==> src/rtl/uart_pkg.sv <==
// Shared definitions for the UART receiver: FSM state encoding, error bit
// indices and the default bit period.
package uart_pkg;

  localparam int DEFAULT_CLKS_PER_BIT = 868;

  localparam logic [2:0] ST_IDLE   = 3'd0;
  localparam logic [2:0] ST_START  = 3'd1;
  localparam logic [2:0] ST_DATA   = 3'd2;
  localparam logic [2:0] ST_PARITY = 3'd3;
  localparam logic [2:0] ST_STOP   = 3'd4;
  localparam logic [2:0] ST_BREAK  = 3'd5;

  localparam int ERR_PARITY = 0;
  localparam int ERR_FRAME  = 1;

endpackage

==> src/rtl/uart_rx_sync.sv <==
// Two-flop synchronizer for the serial input; both flops reset to the idle
// (high) line level so no false start edge is seen after reset.
module uart_rx_sync (
  input  logic clk,
  input  logic rst,
  input  logic d,
  output logic q
);

  logic meta;

  always_ff @(posedge clk) begin
    if (rst) begin
      meta <= 1'b1;
      q    <= 1'b1;
    end else begin
      meta <= d;
      q    <= meta;
    end
  end

endmodule

==> src/rtl/uart_rx.sv <==
// UART receiver, 8 data bits, 1 stop bit, optional parity bit selected by the
// UART_PARITY_EN macro (undefined: 8N1). Current FSM state is exported on fsm_state.
module uart_rx
  import uart_pkg::*;
#(
  parameter int CLKS_PER_BIT = DEFAULT_CLKS_PER_BIT,
  parameter int PARITY_ODD   = 0
) (
  input  logic       clk,
  input  logic       rst,
  input  logic       rx,
  output logic [7:0] UART_data,
  output logic       UART_data_valid,
  output logic [1:0] UART_errors,
  output logic       UART_errors_valid,
  output logic [2:0] fsm_state
);

  localparam int CW = $clog2(CLKS_PER_BIT);
  localparam logic [CW-1:0] HALF_CNT = CW'(CLKS_PER_BIT / 2);
  localparam logic [CW-1:0] LAST_CNT = CW'(CLKS_PER_BIT - 1);

  if (CLKS_PER_BIT < 4 || CLKS_PER_BIT > 65535) begin : g_bad_clks_per_bit
    $error("uart_rx: CLKS_PER_BIT out of range 4..65535");
  end
  if (PARITY_ODD != 0 && PARITY_ODD != 1) begin : g_bad_parity_odd
    $error("uart_rx: PARITY_ODD must be 0 or 1");
  end

  logic          rx_s;
  logic          rx_prev;
  logic [2:0]    state;
  logic [CW-1:0] cnt;
  logic [2:0]    bit_cnt;
  logic [7:0]    shreg;
  logic          par_err;

`ifdef UART_PARITY_EN
  localparam logic [2:0] AFTER_DATA = ST_PARITY;
`else
  localparam logic [2:0] AFTER_DATA = ST_STOP;
  assign par_err = 1'b0;
`endif

  uart_rx_sync u_sync (
    .clk (clk),
    .rst (rst),
    .d   (rx),
    .q   (rx_s)
  );

  assign fsm_state = state;

  // Outputs have no ready: UART_data_valid / UART_errors_valid are single-cycle
  // pulses raised the cycle after the stop-bit sample; data/errors then hold.
  always_ff @(posedge clk) begin
    if (rst) begin
      state             <= ST_IDLE;
      cnt               <= '0;
      bit_cnt           <= '0;
      shreg             <= '0;
      rx_prev           <= 1'b1;
      UART_data         <= '0;
      UART_data_valid   <= 1'b0;
      UART_errors       <= '0;
      UART_errors_valid <= 1'b0;
`ifdef UART_PARITY_EN
      par_err           <= 1'b0;
`endif
    end else begin
      rx_prev           <= rx_s;
      UART_data_valid   <= 1'b0;
      UART_errors_valid <= 1'b0;
      case (state)
        ST_IDLE: begin
          if (rx_prev && !rx_s) begin
            state <= ST_START;
            cnt   <= '0;
          end
        end
        ST_START: begin
          if (cnt == HALF_CNT) begin
            cnt   <= '0;
            state <= rx_s ? ST_IDLE : ST_DATA;
          end else begin
            cnt <= cnt + 1'b1;
          end
        end
        ST_DATA: begin
          if (cnt == LAST_CNT) begin
            cnt     <= '0;
            shreg   <= {rx_s, shreg[7:1]};
            bit_cnt <= bit_cnt + 3'd1;
            if (bit_cnt == 3'd7) state <= AFTER_DATA;
          end else begin
            cnt <= cnt + 1'b1;
          end
        end
`ifdef UART_PARITY_EN
        ST_PARITY: begin
          if (cnt == LAST_CNT) begin
            cnt     <= '0;
            par_err <= ^shreg ^ rx_s ^ PARITY_ODD[0];
            state   <= ST_STOP;
          end else begin
            cnt <= cnt + 1'b1;
          end
        end
`endif
        ST_STOP: begin
          if (cnt == LAST_CNT) begin
            cnt <= '0;
            if (rx_s && !par_err) begin
              UART_data       <= shreg;
              UART_data_valid <= 1'b1;
              state           <= ST_IDLE;
            end else begin
              UART_errors[ERR_FRAME]  <= ~rx_s;
              UART_errors[ERR_PARITY] <= par_err;
              UART_errors_valid       <= 1'b1;
              // A low stop bit is treated as a line break until rx returns high.
              state <= rx_s ? ST_IDLE : ST_BREAK;
            end
          end else begin
            cnt <= cnt + 1'b1;
          end
        end
        ST_BREAK: begin
          if (rx_s) state <= ST_IDLE;
        end
        default: state <= ST_IDLE;
      endcase
    end
  end

endmodule

==> config.mk <==
export PLATFORM = ihp-sg13g2
export DESIGN_NAME = uart_rx
export DESIGN_NICKNAME = d
export VERILOG_FILES = /design/src/rtl/uart_pkg.sv /design/src/rtl/uart_rx_sync.sv /design/src/rtl/uart_rx.sv
export SDC_FILE = /design/constraint.sdc
export NUM_CORES = 1
export LEC_CHECK = 0
export BUFFER_PORTS_ARGS = -buffer_cell sg13g2_buf_4
export CORE_MARGIN = 22
export CORE_UTILIZATION = 63
export CTS_BUF_LIST = sg13g2_buf_8 sg13g2_buf_16
export DETAILED_ROUTE_END_ITERATION = 10
export PLACE_DENSITY_LB_ADDON = 0.1
export SYNTH_ARGS = -nofsm -noshare
export SYNTH_HDL_FRONTEND = slang
export SYNTH_SLANG_ARGS = --single-unit
==> constraint.sdc <==
create_clock -name clk -period 3.1 [get_ports clk]
set_input_delay 0.155 -clock clk [delete_from_list [all_inputs] [get_ports clk]]
set_output_delay 0.155 -clock clk [all_outputs]
set_load 0.02 [all_outputs]
==> results of run 1 <==
where the power goes:
| group | internal (uW) | switching (uW) |
|---|---|---|
| sequential | 668 | 4.82 |
| clock | 215 | 122 |
| combinational | 17.1 | 32.0 |
| total | 900 | 159 |
metrics by stage:
stage               hold slack [ns]  total power (uW)  instances  util [%]  setup slack, ns
floorplan                     0.260               715        247         -             1.90
global placement              0.272               725        263      75.0             1.76
detailed placement            0.274               726        263      75.0             1.74
CTS                           0.144              1070        274      79.2             1.73
global route                  0.152              1090        274      79.2             1.60
finish                        0.152              1060        274      79.2             1.72
cell type report:
| cell class | instances | area share, % |
|---|---|---|
| clock buffers | 9 | 4.99 |
| tie cells | 39 | 6.65 |
| multi-input cells | 153 | 36.0 |
| flip-flops and latches | 38 | 43.7 |
| repair buffers | 26 | 7.16 |
| inverters | 7 | 1.19 |
| clock inverters | 2 | 0.256 |
kinds of logic (layout without fill, tap and decap cells):
family / Yosys count / after routing / synth area share [%]
simple gates: 104 / 104 / 26.7
flops: 38 / 38 / 52.5
compound gates: 29 / 29 / 7.57
buf+inv: 17 / 44 / 3.84
xor+xnor: 12 / 12 / 4.91
mux: 8 / 8 / 4.09
other cells: 2 / 39 / 0.409
metal layers:
layer | up-vias | GRT usage, % | share of wire, %
Metal1 | 830 | - | -
Metal2 | 652 | 15.5 | 54
Metal3 | 36 | 8.58 | 43
Metal4 | 0 | 0 | 3.9
Metal5 | - | 0 | 0
cells in the final DEF (no fill, tap or decap), types with 2 or more instances in the layout:
| cell | count |
|---|---|
| and2_1 | 13 |
| nand2b_1 | 3 |
| nand2_1 | 24 |
| buf_4 | 16 |
| xor2_1 | 2 |
| buf_8 | 9 |
| a21oi_1 | 18 |
| nor3_1 | 5 |
| nor4_2 | 2 |
| nand3_1 | 10 |
| nand3b_1 | 3 |
| mux2_1 | 8 |
| nor4_1 | 6 |
| buf_1 | 10 |
| nor2b_2 | 2 |
| xnor2_1 | 10 |
| tiehi | 38 |
| or2_1 | 5 |
| inv_1 | 8 |
| o21ai_1 | 9 |
| nor2_1 | 19 |
| dfrbpq_1 | 38 |
| nand4_1 | 4 |
| nor2b_1 | 3 |
worst register-to-register path, stage delays in order, from the launching register on:
cell and delay (ns):
dfrbpq_1 0.21, buf_1 0.13, nor2_1 0.16, and2_1 0.13
nand4_1 0.15, buf_1 0.22, mux2_1 0.17, and2_1 0.08
registers in the layout, summed over array words and instances (netlist names):
name / cells
cnt: 10
shreg: 8
u_sync.q: 1
rx_prev: 1
u_sync.meta: 1
UART_data_valid: 1
bit_cnt: 3
UART_errors_valid: 1
UART_data: 8
UART_errors: 1
fsm_state: 3
worst max path at each step:
| stage | start | to | slack, ns | cells past startpoint |
|---|---|---|---|---|
| after floorplan | cnt[8] | bit_cnt[1] | 1.90 | 6 |
| after global placement | cnt[1] | UART_data[7] | 1.76 | 6 |
| after detailed placement | cnt[1] | UART_data[4] | 1.74 | 6 |
| after CTS | fsm_state[1] | UART_data[4] | 1.73 | 7 |
| after global routing | cnt[1] | UART_data[5] | 1.60 | 6 |
| final | fsm_state[1] | UART_data[2] | 1.72 | 7 |
==> results by group, run 1 <==
Setup path
  – FF-to-FF path depth: 7
  – Reg-to-Reg End: UART_data[2]
  – CP Capture Type: flop
  – CP top delay family: simple AND/OR/NAND/NOR gates
  – Critical path class: flop to flop
  – R2R setup slack: 1.72 ns
  – Worst endpoint required time: 3.15 ns
  – Crit path max-delay cell type: buf_1
  – Max incr delay on CP: 0.22 ns
  – Crit-path cells: buf_1, nor2_1, and2_1, nand4_1, buf_1, mux2_1, and2_1
  – CP Launch Type: flop
  – WP buf/inv: 2
  – R2r startpoint: fsm_state[1]
  – WP data arrival: 1.43 ns
  – Worst-path fanout max: 8

Drt
  – Routed Metal2 length: 2.94 mm
  – Metal3 wire len: 2.33 mm
  – Routed via count: 1518
  – DRT iter0 DRCs: 101
  – # DRC: 0
  – Antenna viol nets, final: 0
  – Final wirelength: 5.49 mm
  – Drt first pass iters: 4
  – Routed WL per cell: ~20 um
  – Routed vias/inst: ~5.5
  – Metal4 Wirelength: 215 um

Clocking
  – Reg clk slew, reported paths: about 0.030 ns
  – Cts repair resizes: 0
  – TritonCTS clock tree: done
  – H-tree depth: 3
  – CTS sink count: 38
  – Clock Root Buffer: buf_8
  – Hold Buf Count CTS: 0
  – Worst-Skew Late Latency: 0.17 ns
  – Clock buffer count from CTS: 9
  – Postcts setup bufs: 0
  – Clk buf depth: 2

Floorplanning
  – Core Region: 0.00538 mm^2
  – DIE AREA: 0.0142 mm^2
  – TAP cells: 0
  – DIE HEIGHT: about 120 um
  – Die width: 119 um
  – Num rows: 19
  – Starting Density: 66.0%
  – Ports: 18

Global route
  – Gr usage total: 5.80%
  – Global-route wire length before repair: 9.14 mm
  – Largest net degree at the start of global routing: 9
  – Vias in the first global route: between 1500 and 2000
  – Total congestion overflow: 0
  – Initial antenna violation count: 0

Hold path
  – Hold worst-path end: bit_cnt[1]
  – Worst hold start: rst
  – Hold Path Class: primary input to flop
  – Hold path depth: 2

Place
  – Hpwl dp: 4.25 mm
  – Placed cell areas: ~0.004 mm^2
  – Port bufs: 16
  – RD Place Congestion: 0.471

Cells and area
  – Multi-input gate area: 0.00153 mm^2
  – Fillers: 221
  – Number of nets in the layout: 277
  – P&R area growth vs syn: 20.1%
  – # diodes: 0
  – Final non-filler cell area: roughly 0.0043 mm^2
  – Storage cell area: 0.00186 mm^2
  – Share of cells above drive strength 1: 11.3%

STA
  – Worst slew pin tran: about 0.39 ns
  – Worst clock skew: about 0.0016 ns
  – Rel. slew slack: between 80% and 90%
  – Post-route minimum period: 1.38 ns
  – Setup TNS: 0 ns
  – Fin. max-slew vios: 0
  – Fin crit share: 44.5%
  – RSZ-0062 raised after global routing: no
  – F_max: 725 MHz
  – Hold Fails Final Rpt: 0
  – Max-fanout violation count: 0
  – Setup violations, final: 0

Power and ir drop
  – Power Density: 249 mW/mm^2
  – Worst vdd ir: 2.01 mV
  – Leakage: 0.0948 uW

Synthesis
  – Seq cells post-synth: 38
  – Yosys top cell by area: dfrbpq_1
  – Cells after synthesis: 210
  – Commonest cells post-synth: dfrbpq_1 (38), nand2_1 (24), nor2_1 (19)
  – Most frequent cell after synthesis: dfrbpq_1
  – Mapped cell area: 0.00355 mm^2
  – Yosys cell types: 33
  – Synth top area share: a little over half
  – Largest cells by area after synthesis: dfrbpq_1 (52%), nand2_1 (4.9%), a21oi_1 (4.6%)
  – Synth Flop Type: dfrbpq_1
  – Synth warn: 1
  – Syn avg cell area: 16.9 um^2
  – Register area share after synthesis: a little over half

Run status
  – Status: completed

Run
  – Max cap viols: 0
No activity file was read; power rests on OpenSTA's default activity.
==> run 2: changes to the inputs <==
--- a/config.mk
+++ b/config.mk
@@ -5,9 +5,10 @@
 export SDC_FILE = /design/constraint.sdc
 export NUM_CORES = 1
 export LEC_CHECK = 0
+export ABC_AREA = 1
 export BUFFER_PORTS_ARGS = -buffer_cell sg13g2_buf_4
 export CORE_MARGIN = 22
-export CORE_UTILIZATION = 63
+export CORE_UTILIZATION = 53
 export CTS_BUF_LIST = sg13g2_buf_8 sg13g2_buf_16
 export DETAILED_ROUTE_END_ITERATION = 10
 export PLACE_DENSITY_LB_ADDON = 0.1
==> constraint.sdc (replaced) <==
create_clock -name clk -period 1.2 [get_ports clk]
set_input_delay 0.06 -clock clk [delete_from_list [all_inputs] [get_ports clk]]
set_output_delay 0.06 -clock clk [all_outputs]
set_load 0.02 [all_outputs]
==> run 2 against run 1 <==
Clock skew rose by 0.0010 ns. Routed wire length rose by 1.2%. Register-to-register slack got worse by 1.7 ns. Sequential share of layout area fell by 1.3 points. Via count rose by 4.4%.
==> results by group, run 2 <==
Drt
  – Routed via count: 1585
  – Routed WL per cell: 17.9 um
  – Final wirelength: around 5.6 mm
  – Routed Metal2 length: 2.91 mm
  – # DRC: 0
  – Routed vias/inst: 5.10
  – Antenna viol nets, final: 0
  – Metal4 Wirelength: around 120 um
  – Drt first pass iters: 4
  – DRT iter0 DRCs: 50
  – Metal3 wire len: 2.53 mm

Global route
  – Total congestion overflow: 0
  – Initial antenna violation count: 0
  – Vias in the first global route: ~1600
  – Global-route wire length before repair: 9.06 mm
  – Gr usage total: 5.13%
  – Largest net degree at the start of global routing: 9

Clocking
  – Clock Root Buffer: buf_8
  – Worst-Skew Late Latency: 0.17 ns
  – Clock buffer count from CTS: 9
  – Hold Buf Count CTS: 0
  – Reg clk slew, reported paths: 0.03 ns
  – Clk buf depth: 2
  – TritonCTS clock tree: done
  – CTS sink count: 38
  – H-tree depth: 3

Place
  – RD Place Congestion: a little under 0.5
  – Port bufs: 16
  – Hpwl dp: 4.29 mm
  – Cells after DPL: ~300
  – Place WS: ~0.022 ns
  – Placed cell areas: 0.00413 mm^2

Cells and area
  – Non-filler cells, final: 311
  – Top reg by flops: cnt
  – Max reg flops: 10
  – Number of nets in the layout: roughly 310
  – Commonest non-fill, non-tap cell in the layout: tiehi
  – Share of cells above drive strength 1: 19.6%
  – P&R area growth vs syn: 21.5%
  – Largest registers: cnt: 10 flops, UART_data: 8 flops, shreg: 8 flops
  – Final non-filler cell area: 0.00439 mm^2
  – Most frequent cells in the layout: tiehi (38), dfrbpq_1 (37), nand2_1 (28), nor2_1 (28), a21oi_1 (24)
  – # diodes: 0

Power and ir drop
  – Leakage: about 0.15 uW
  – Power Density: 824 mW/mm^2
  – Worst vdd ir: 8.49 mV
  – Total power draw: about 3600 uW

Setup path
  – FF-to-FF path depth: 8
  – WP data arrival: between 1 and 1.5 ns
  – Worst endpoint required time: 1.25 ns
  – Critical path class: flop to flop
  – Worst-path fanout max: 5
  – R2r startpoint: cnt[6]
  – CP Launch Type: flop
  – Crit. Startpoint: cnt[6]
  – CP Capture Type: flop

Synthesis
  – Synth Flop Type: dfrbpq_1
  – Yosys cell types: 24
  – Commonest cells post-synth: dfrbpq_1 (38), nand2_1 (28), nor2_1 (28)
  – Synth top area share: between 50 and 60%
  – Yosys top cell by area: dfrbpq_1
  – Seq cells post-synth: 38
  – Register area share after synthesis: about half
  – Syn avg cell area: 15.3 um^2
  – Largest cells by area after synthesis: dfrbpq_1 (51%), a21oi_1 (6.0%), nand2_1 (5.6%)
  – Mapped cell area: 0.00362 mm^2
  – Synth warn: 1
  – Most frequent cell after synthesis: dfrbpq_1
  – Cells after synthesis: 236

Hold path
  – Hold Path Class: primary input to flop
  – Hold path depth: 2
  – Worst hold start: rst

STA
  – F_max: around 880 MHz
  – Setup violations, final: 0
  – Fin. max-slew vios: 0
  – Fin crit share: 94.2%
  – Rel. slew slack: 91.0%
  – Hold Fails Final Rpt: 0
  – Worst slew pin tran: roughly 0.22 ns
  – Max-fanout violation count: 0
  – Post-route minimum period: roughly 1.1 ns
  – Slack of the critical path: ~0.069 ns
  – Worst clock skew: about 0.0026 ns
  – WHS: 0.0393 ns
  – RSZ-0062 raised after global routing: yes

Floorplanning
  – Core Region: about 0.0065 mm^2
  – Num rows: 21
  – Starting Density: 55.5%
  – Ports: 18
  – TAP cells: 0
  – DIE AREA: 0.0160 mm^2
  – Die width: 127 um
  – DIE HEIGHT: 127 um

Run status
  – Status: completed

Run
  – Max cap viols: 0
-- run 2: logic make-up after synthesis --
group                  count (synthesis)  share of synthesized area, %
AO/OA/AOI/OAI                         38                          9.68
XOR/XNOR                               4                          1.60
buffers and inverters                 33                          7.07
flip-flops                            38                          51.5
other                                  2                         0.401
AND/OR/NAND/NOR                      121                          29.8
-- run 2: path summary, 6_finish.rpt --
check / end / slack (ns)
worst min-delay path: UART_data[7] / 0.04
worst max register to register: bit_cnt[1] / 0.07
worst min register to register: u_sync.q / 0.27
worst max-delay path: bit_cnt[1] / 0.07
-- run 2: metal layers --
metal	track usage, %	share of wire [%]	vias up
Metal5	0	0	-
Metal4	0	2.2	0
Metal1	-	-	901
Metal2	12.9	52	664
Metal3	8.23	46	20
-- run 2: final cells by class --
| cell class | instances | area [um^2] |
|---|---|---|
| Sequential cell | 38 | 1860 |
| Clock buffer | 9 | 212 |
| Multi-Input combinational cell | 163 | 1490 |
| Fill cell | 348 | 2120 |
| Timing Repair Buffer | 34 | 385 |
| Tie cell | 39 | 283 |
| Clock inverter | 2 | 10.9 |
| Inverter | 26 | 154 |
-- run 2: worst max-delay path, cell delays in order (launching register included) --
cell and delay, ns:
dfrbpq_1 0.22, nand2_1 0.10, nor3_2 0.12, nand2_2 0.11
nor2_2 0.12, buf_1 0.10, buf_1 0.08, and3_1 0.12
nor3_2 0.04
-- run 2: metrics by stage --
stage,setup TNS [ns],util (%)
floorplan,0,-
global placement,0,63.4
detailed placement,0,63.4
CTS,0,66.8
global route,-0.0759,67.4
finish,0,67.4
-- run 2: repair_timing --
action | in CTS | in global routing
setup endpoints to repair | 0 | 10
setup buffers | 0 | 5
gates resized for setup | 0 | 2
-- run 2: power breakdown --
| group | total, uW | internal, uW | switching, uW |
|---|---|---|---|
| sequential | 1870 | 1810 | 57.6 |
| clock | 880 | 554 | 326 |
| combinational | 869 | 342 | 527 |
| total | 3620 | 2710 | 910 |
==> run 3: changes to the inputs <==
--- a/config.mk
+++ b/config.mk
@@ -11,7 +11,9 @@
 export CORE_UTILIZATION = 53
 export CTS_BUF_LIST = sg13g2_buf_8 sg13g2_buf_16
 export DETAILED_ROUTE_END_ITERATION = 10
+export MAX_ROUTING_LAYER = Metal4
 export PLACE_DENSITY_LB_ADDON = 0.1
+export SLEW_MARGIN = 5
 export SYNTH_ARGS = -nofsm -noshare
 export SYNTH_HDL_FRONTEND = slang
 export SYNTH_SLANG_ARGS = --single-unit
==> run 3 against run 2 <==
Via count down 0.57%. Largest power group unchanged. Core utilization stayed put. Sequential share of layout area stayed put. First-iteration DRC count decreased by 18%. Register-to-register slack is essentially flat. Sequential power is essentially flat. Global-route usage up 2.0 points.
==> results by group, run 3 (synthesis results as in run 2) <==
Global route
  – GRT Metal2 Usage: 12.9%
  – Total congestion overflow: 0
  – GR Util Metal3: 8.23%
  – Gr usage total: 7.16%
  – Metal4 usage: 0%
  – Largest net degree at the start of global routing: 9
  – Global-route wire length before repair: approximately 9.1 mm
  – Vias in the first global route: 1601
  – Initial antenna violation count: 0
  – Busiest layer in global routing: Metal2

Floorplanning
  – DIE AREA: 0.0160 mm^2
  – Ports: 18
  – Die width: 127 um
  – Num rows: 21
  – DIE HEIGHT: 127 um
  – Core Region: 0.00652 mm^2
  – Starting Density: 55.5%
  – TAP cells: 0

Drt
  – DRT iter0 DRCs: 41
  – Routed Metal2 length: ~3 mm
  – Metal3 wire len: about 2.5 mm
  – Metal4 Wirelength: approximately 67 um
  – Final wirelength: 5.58 mm
  – Drt first pass iters: 4
  – Antenna viol nets, final: 0
  – # DRC: 0
  – Routed WL per cell: approximately 18 um
  – Routed vias/inst: 5.07
  – Routed via count: between 1500 and 2000

STA
  – Hold Fails Final Rpt: 0
  – Max-fanout violation count: 0
  – Fin crit share: 95.2%
  – Fin. max-slew vios: 0
  – Post-route minimum period: ~1.1 ns
  – Worst slew pin tran: 0.225 ns
  – Rel. slew slack: 91.0%
  – Setup violations, final: 0
  – Worst clock skew: about 0.0026 ns
  – WHS: 0.0400 ns
  – F_max: 876 MHz
  – Slack of the critical path: a little under 0.06 ns
  – RSZ-0062 raised after global routing: yes

Cells and area
  – Core Util, Final: around two thirds
  – Number of nets in the layout: between 300 and 400
  – Commonest non-fill, non-tap cell in the layout: tiehi
  – Final non-filler cell area: 0.00439 mm^2
  – # diodes: 0
  – Fillers: 348
  – Top reg by flops: cnt
  – Largest registers: cnt: 10 flops, UART_data: 8 flops, shreg: 8 flops
  – Share of cells above drive strength 1: 19.6%
  – Most frequent cells in the layout: tiehi (38), dfrbpq_1 (37), nand2_1 (28), nor2_1 (28), a21oi_1 (24)
  – Max reg flops: 10
  – P&R area growth vs syn: 21.5%

Clocking
  – CTS sink count: 38
  – Clock Root Buffer: buf_8
  – Worst-Skew Late Latency: between 0.15 and 0.2 ns
  – TritonCTS clock tree: done
  – H-tree depth: 3
  – Clk buf depth: 2
  – Clock buffer count from CTS: 9
  – Reg clk slew, reported paths: ~0.03 ns

Setup path
  – WP data arrival: 1.19 ns
  – Worst-path fanout max: 5
  – CP Capture Type: flop
  – Critical path class: flop to flop
  – FF-to-FF path depth: 8
  – Reg-to-Reg End: bit_cnt[1]
  – R2r startpoint: cnt[6]
  – Worst endpoint required time: 1.25 ns
  – CP Launch Type: flop
  – R2R setup slack: slightly below 0.06 ns
  – Crit. Startpoint: cnt[6]

Hold path
  – Hold Path Class: primary input to flop
  – Hold path depth: 2
  – Hold worst-path end: UART_data[7]
  – Worst hold start: rst

Place
  – RD Place Congestion: 0.600
  – Placed cell areas: 0.00413 mm^2
  – Port bufs: 16
  – Place WS: 0.0217 ns
  – Hpwl dp: 4.29 mm

Power and ir drop
  – Total power draw: 3620 uW
  – Sequential Power Share: 51.7%
  – Leakage: between 0.15 and 0.2 uW
  – Clk network pwr share: approximately a quarter
  – Logic pwr share: 24.0%
  – Power Density: 825 mW/mm^2
  – Net switching power: slightly above 900 uW
  – P_int: 2710 uW
  – Sw Ratio: 25.2%
  – Worst vdd ir: 8.51 mV

Run status
  – Status: completed

Run
  – Max cap viols: 0
==> run 3: cell counts in the layout (fill, tap and decap cells not counted) <==
No cell type changed its count.
==> run 3: cell type report <==
class / count / area [um^2] / area share [%]
clock buffer: 9 / 212 / 4.83
clock inverter: 2 / 10.9 / 0.248
inverter: 26 / 154 / 3.51
multi-input combinational: 163 / 1490 / 33.8
sequential: 38 / 1860 / 42.4
tie: 39 / 283 / 6.44
timing repair buffer: 34 / 385 / 8.75
==> run 3: worst max-delay path, cell delays in order, from the launching register on <==
cell and delay (ns):
dfrbpq_1 0.22, nand2_1 0.11, nor3_2 0.12, nand2_2 0.11
nor2_2 0.12, buf_1 0.10, buf_1 0.08, and3_1 0.12
nor3_2 0.04
==> run 3: worst max-delay path by stage <==
stage,slack [ns],end,depth (start not counted)
2_1_floorplan,0.18,cnt[9],9
3_3_place_gp,0.08,shreg[3],7
3_5_place_dp,0.02,shreg[2],7
4_1_cts,0.01,shreg[2],7
5_1_grt,-0.02,bit_cnt[1],8
6_report,0.06,bit_cnt[1],8
==> run 3: metal layers <==
| metal | part of all wire [%] | vias up |
|---|---|---|
| Metal1 | - | 899 |
| Metal2 | 53 | 665 |
| Metal3 | 45 | 12 |
| Metal4 | 1.2 | 0 |
| Metal5 | 0 | - |
==> run 3: per-stage QoR <==
| step | instances | setup TNS (ns) |
|---|---|---|
| 4_1_cts | 306 | 0 |
| 5_1_grt | 311 | -0.0834 |
| 6_report | 311 | 0 |
| 2_1_floorplan | 273 | 0 |
| 3_3_place_gp | 295 | 0 |
| 3_5_place_dp | 295 | 0 |
==> run 3: power by group through the flow <==
stage | combinational (uW) | sequential, uW | clock (uW)
after detailed placement | 857 | 1880 | 0
final | 869 | 1870 | 882
after floorplan | 604 | 1900 | 0
after global placement | 857 | 1880 | 0
after CTS | 868 | 1870 | 901
after global routing | 976 | 1880 | 946
==> run 3: repair_timing <==
item,CTS,global route
setup endpoints to repair,0,10
hold buffers,0,0
setup buffers,0,5
hold endpoints to repair,0,0
gates resized for setup,0,2
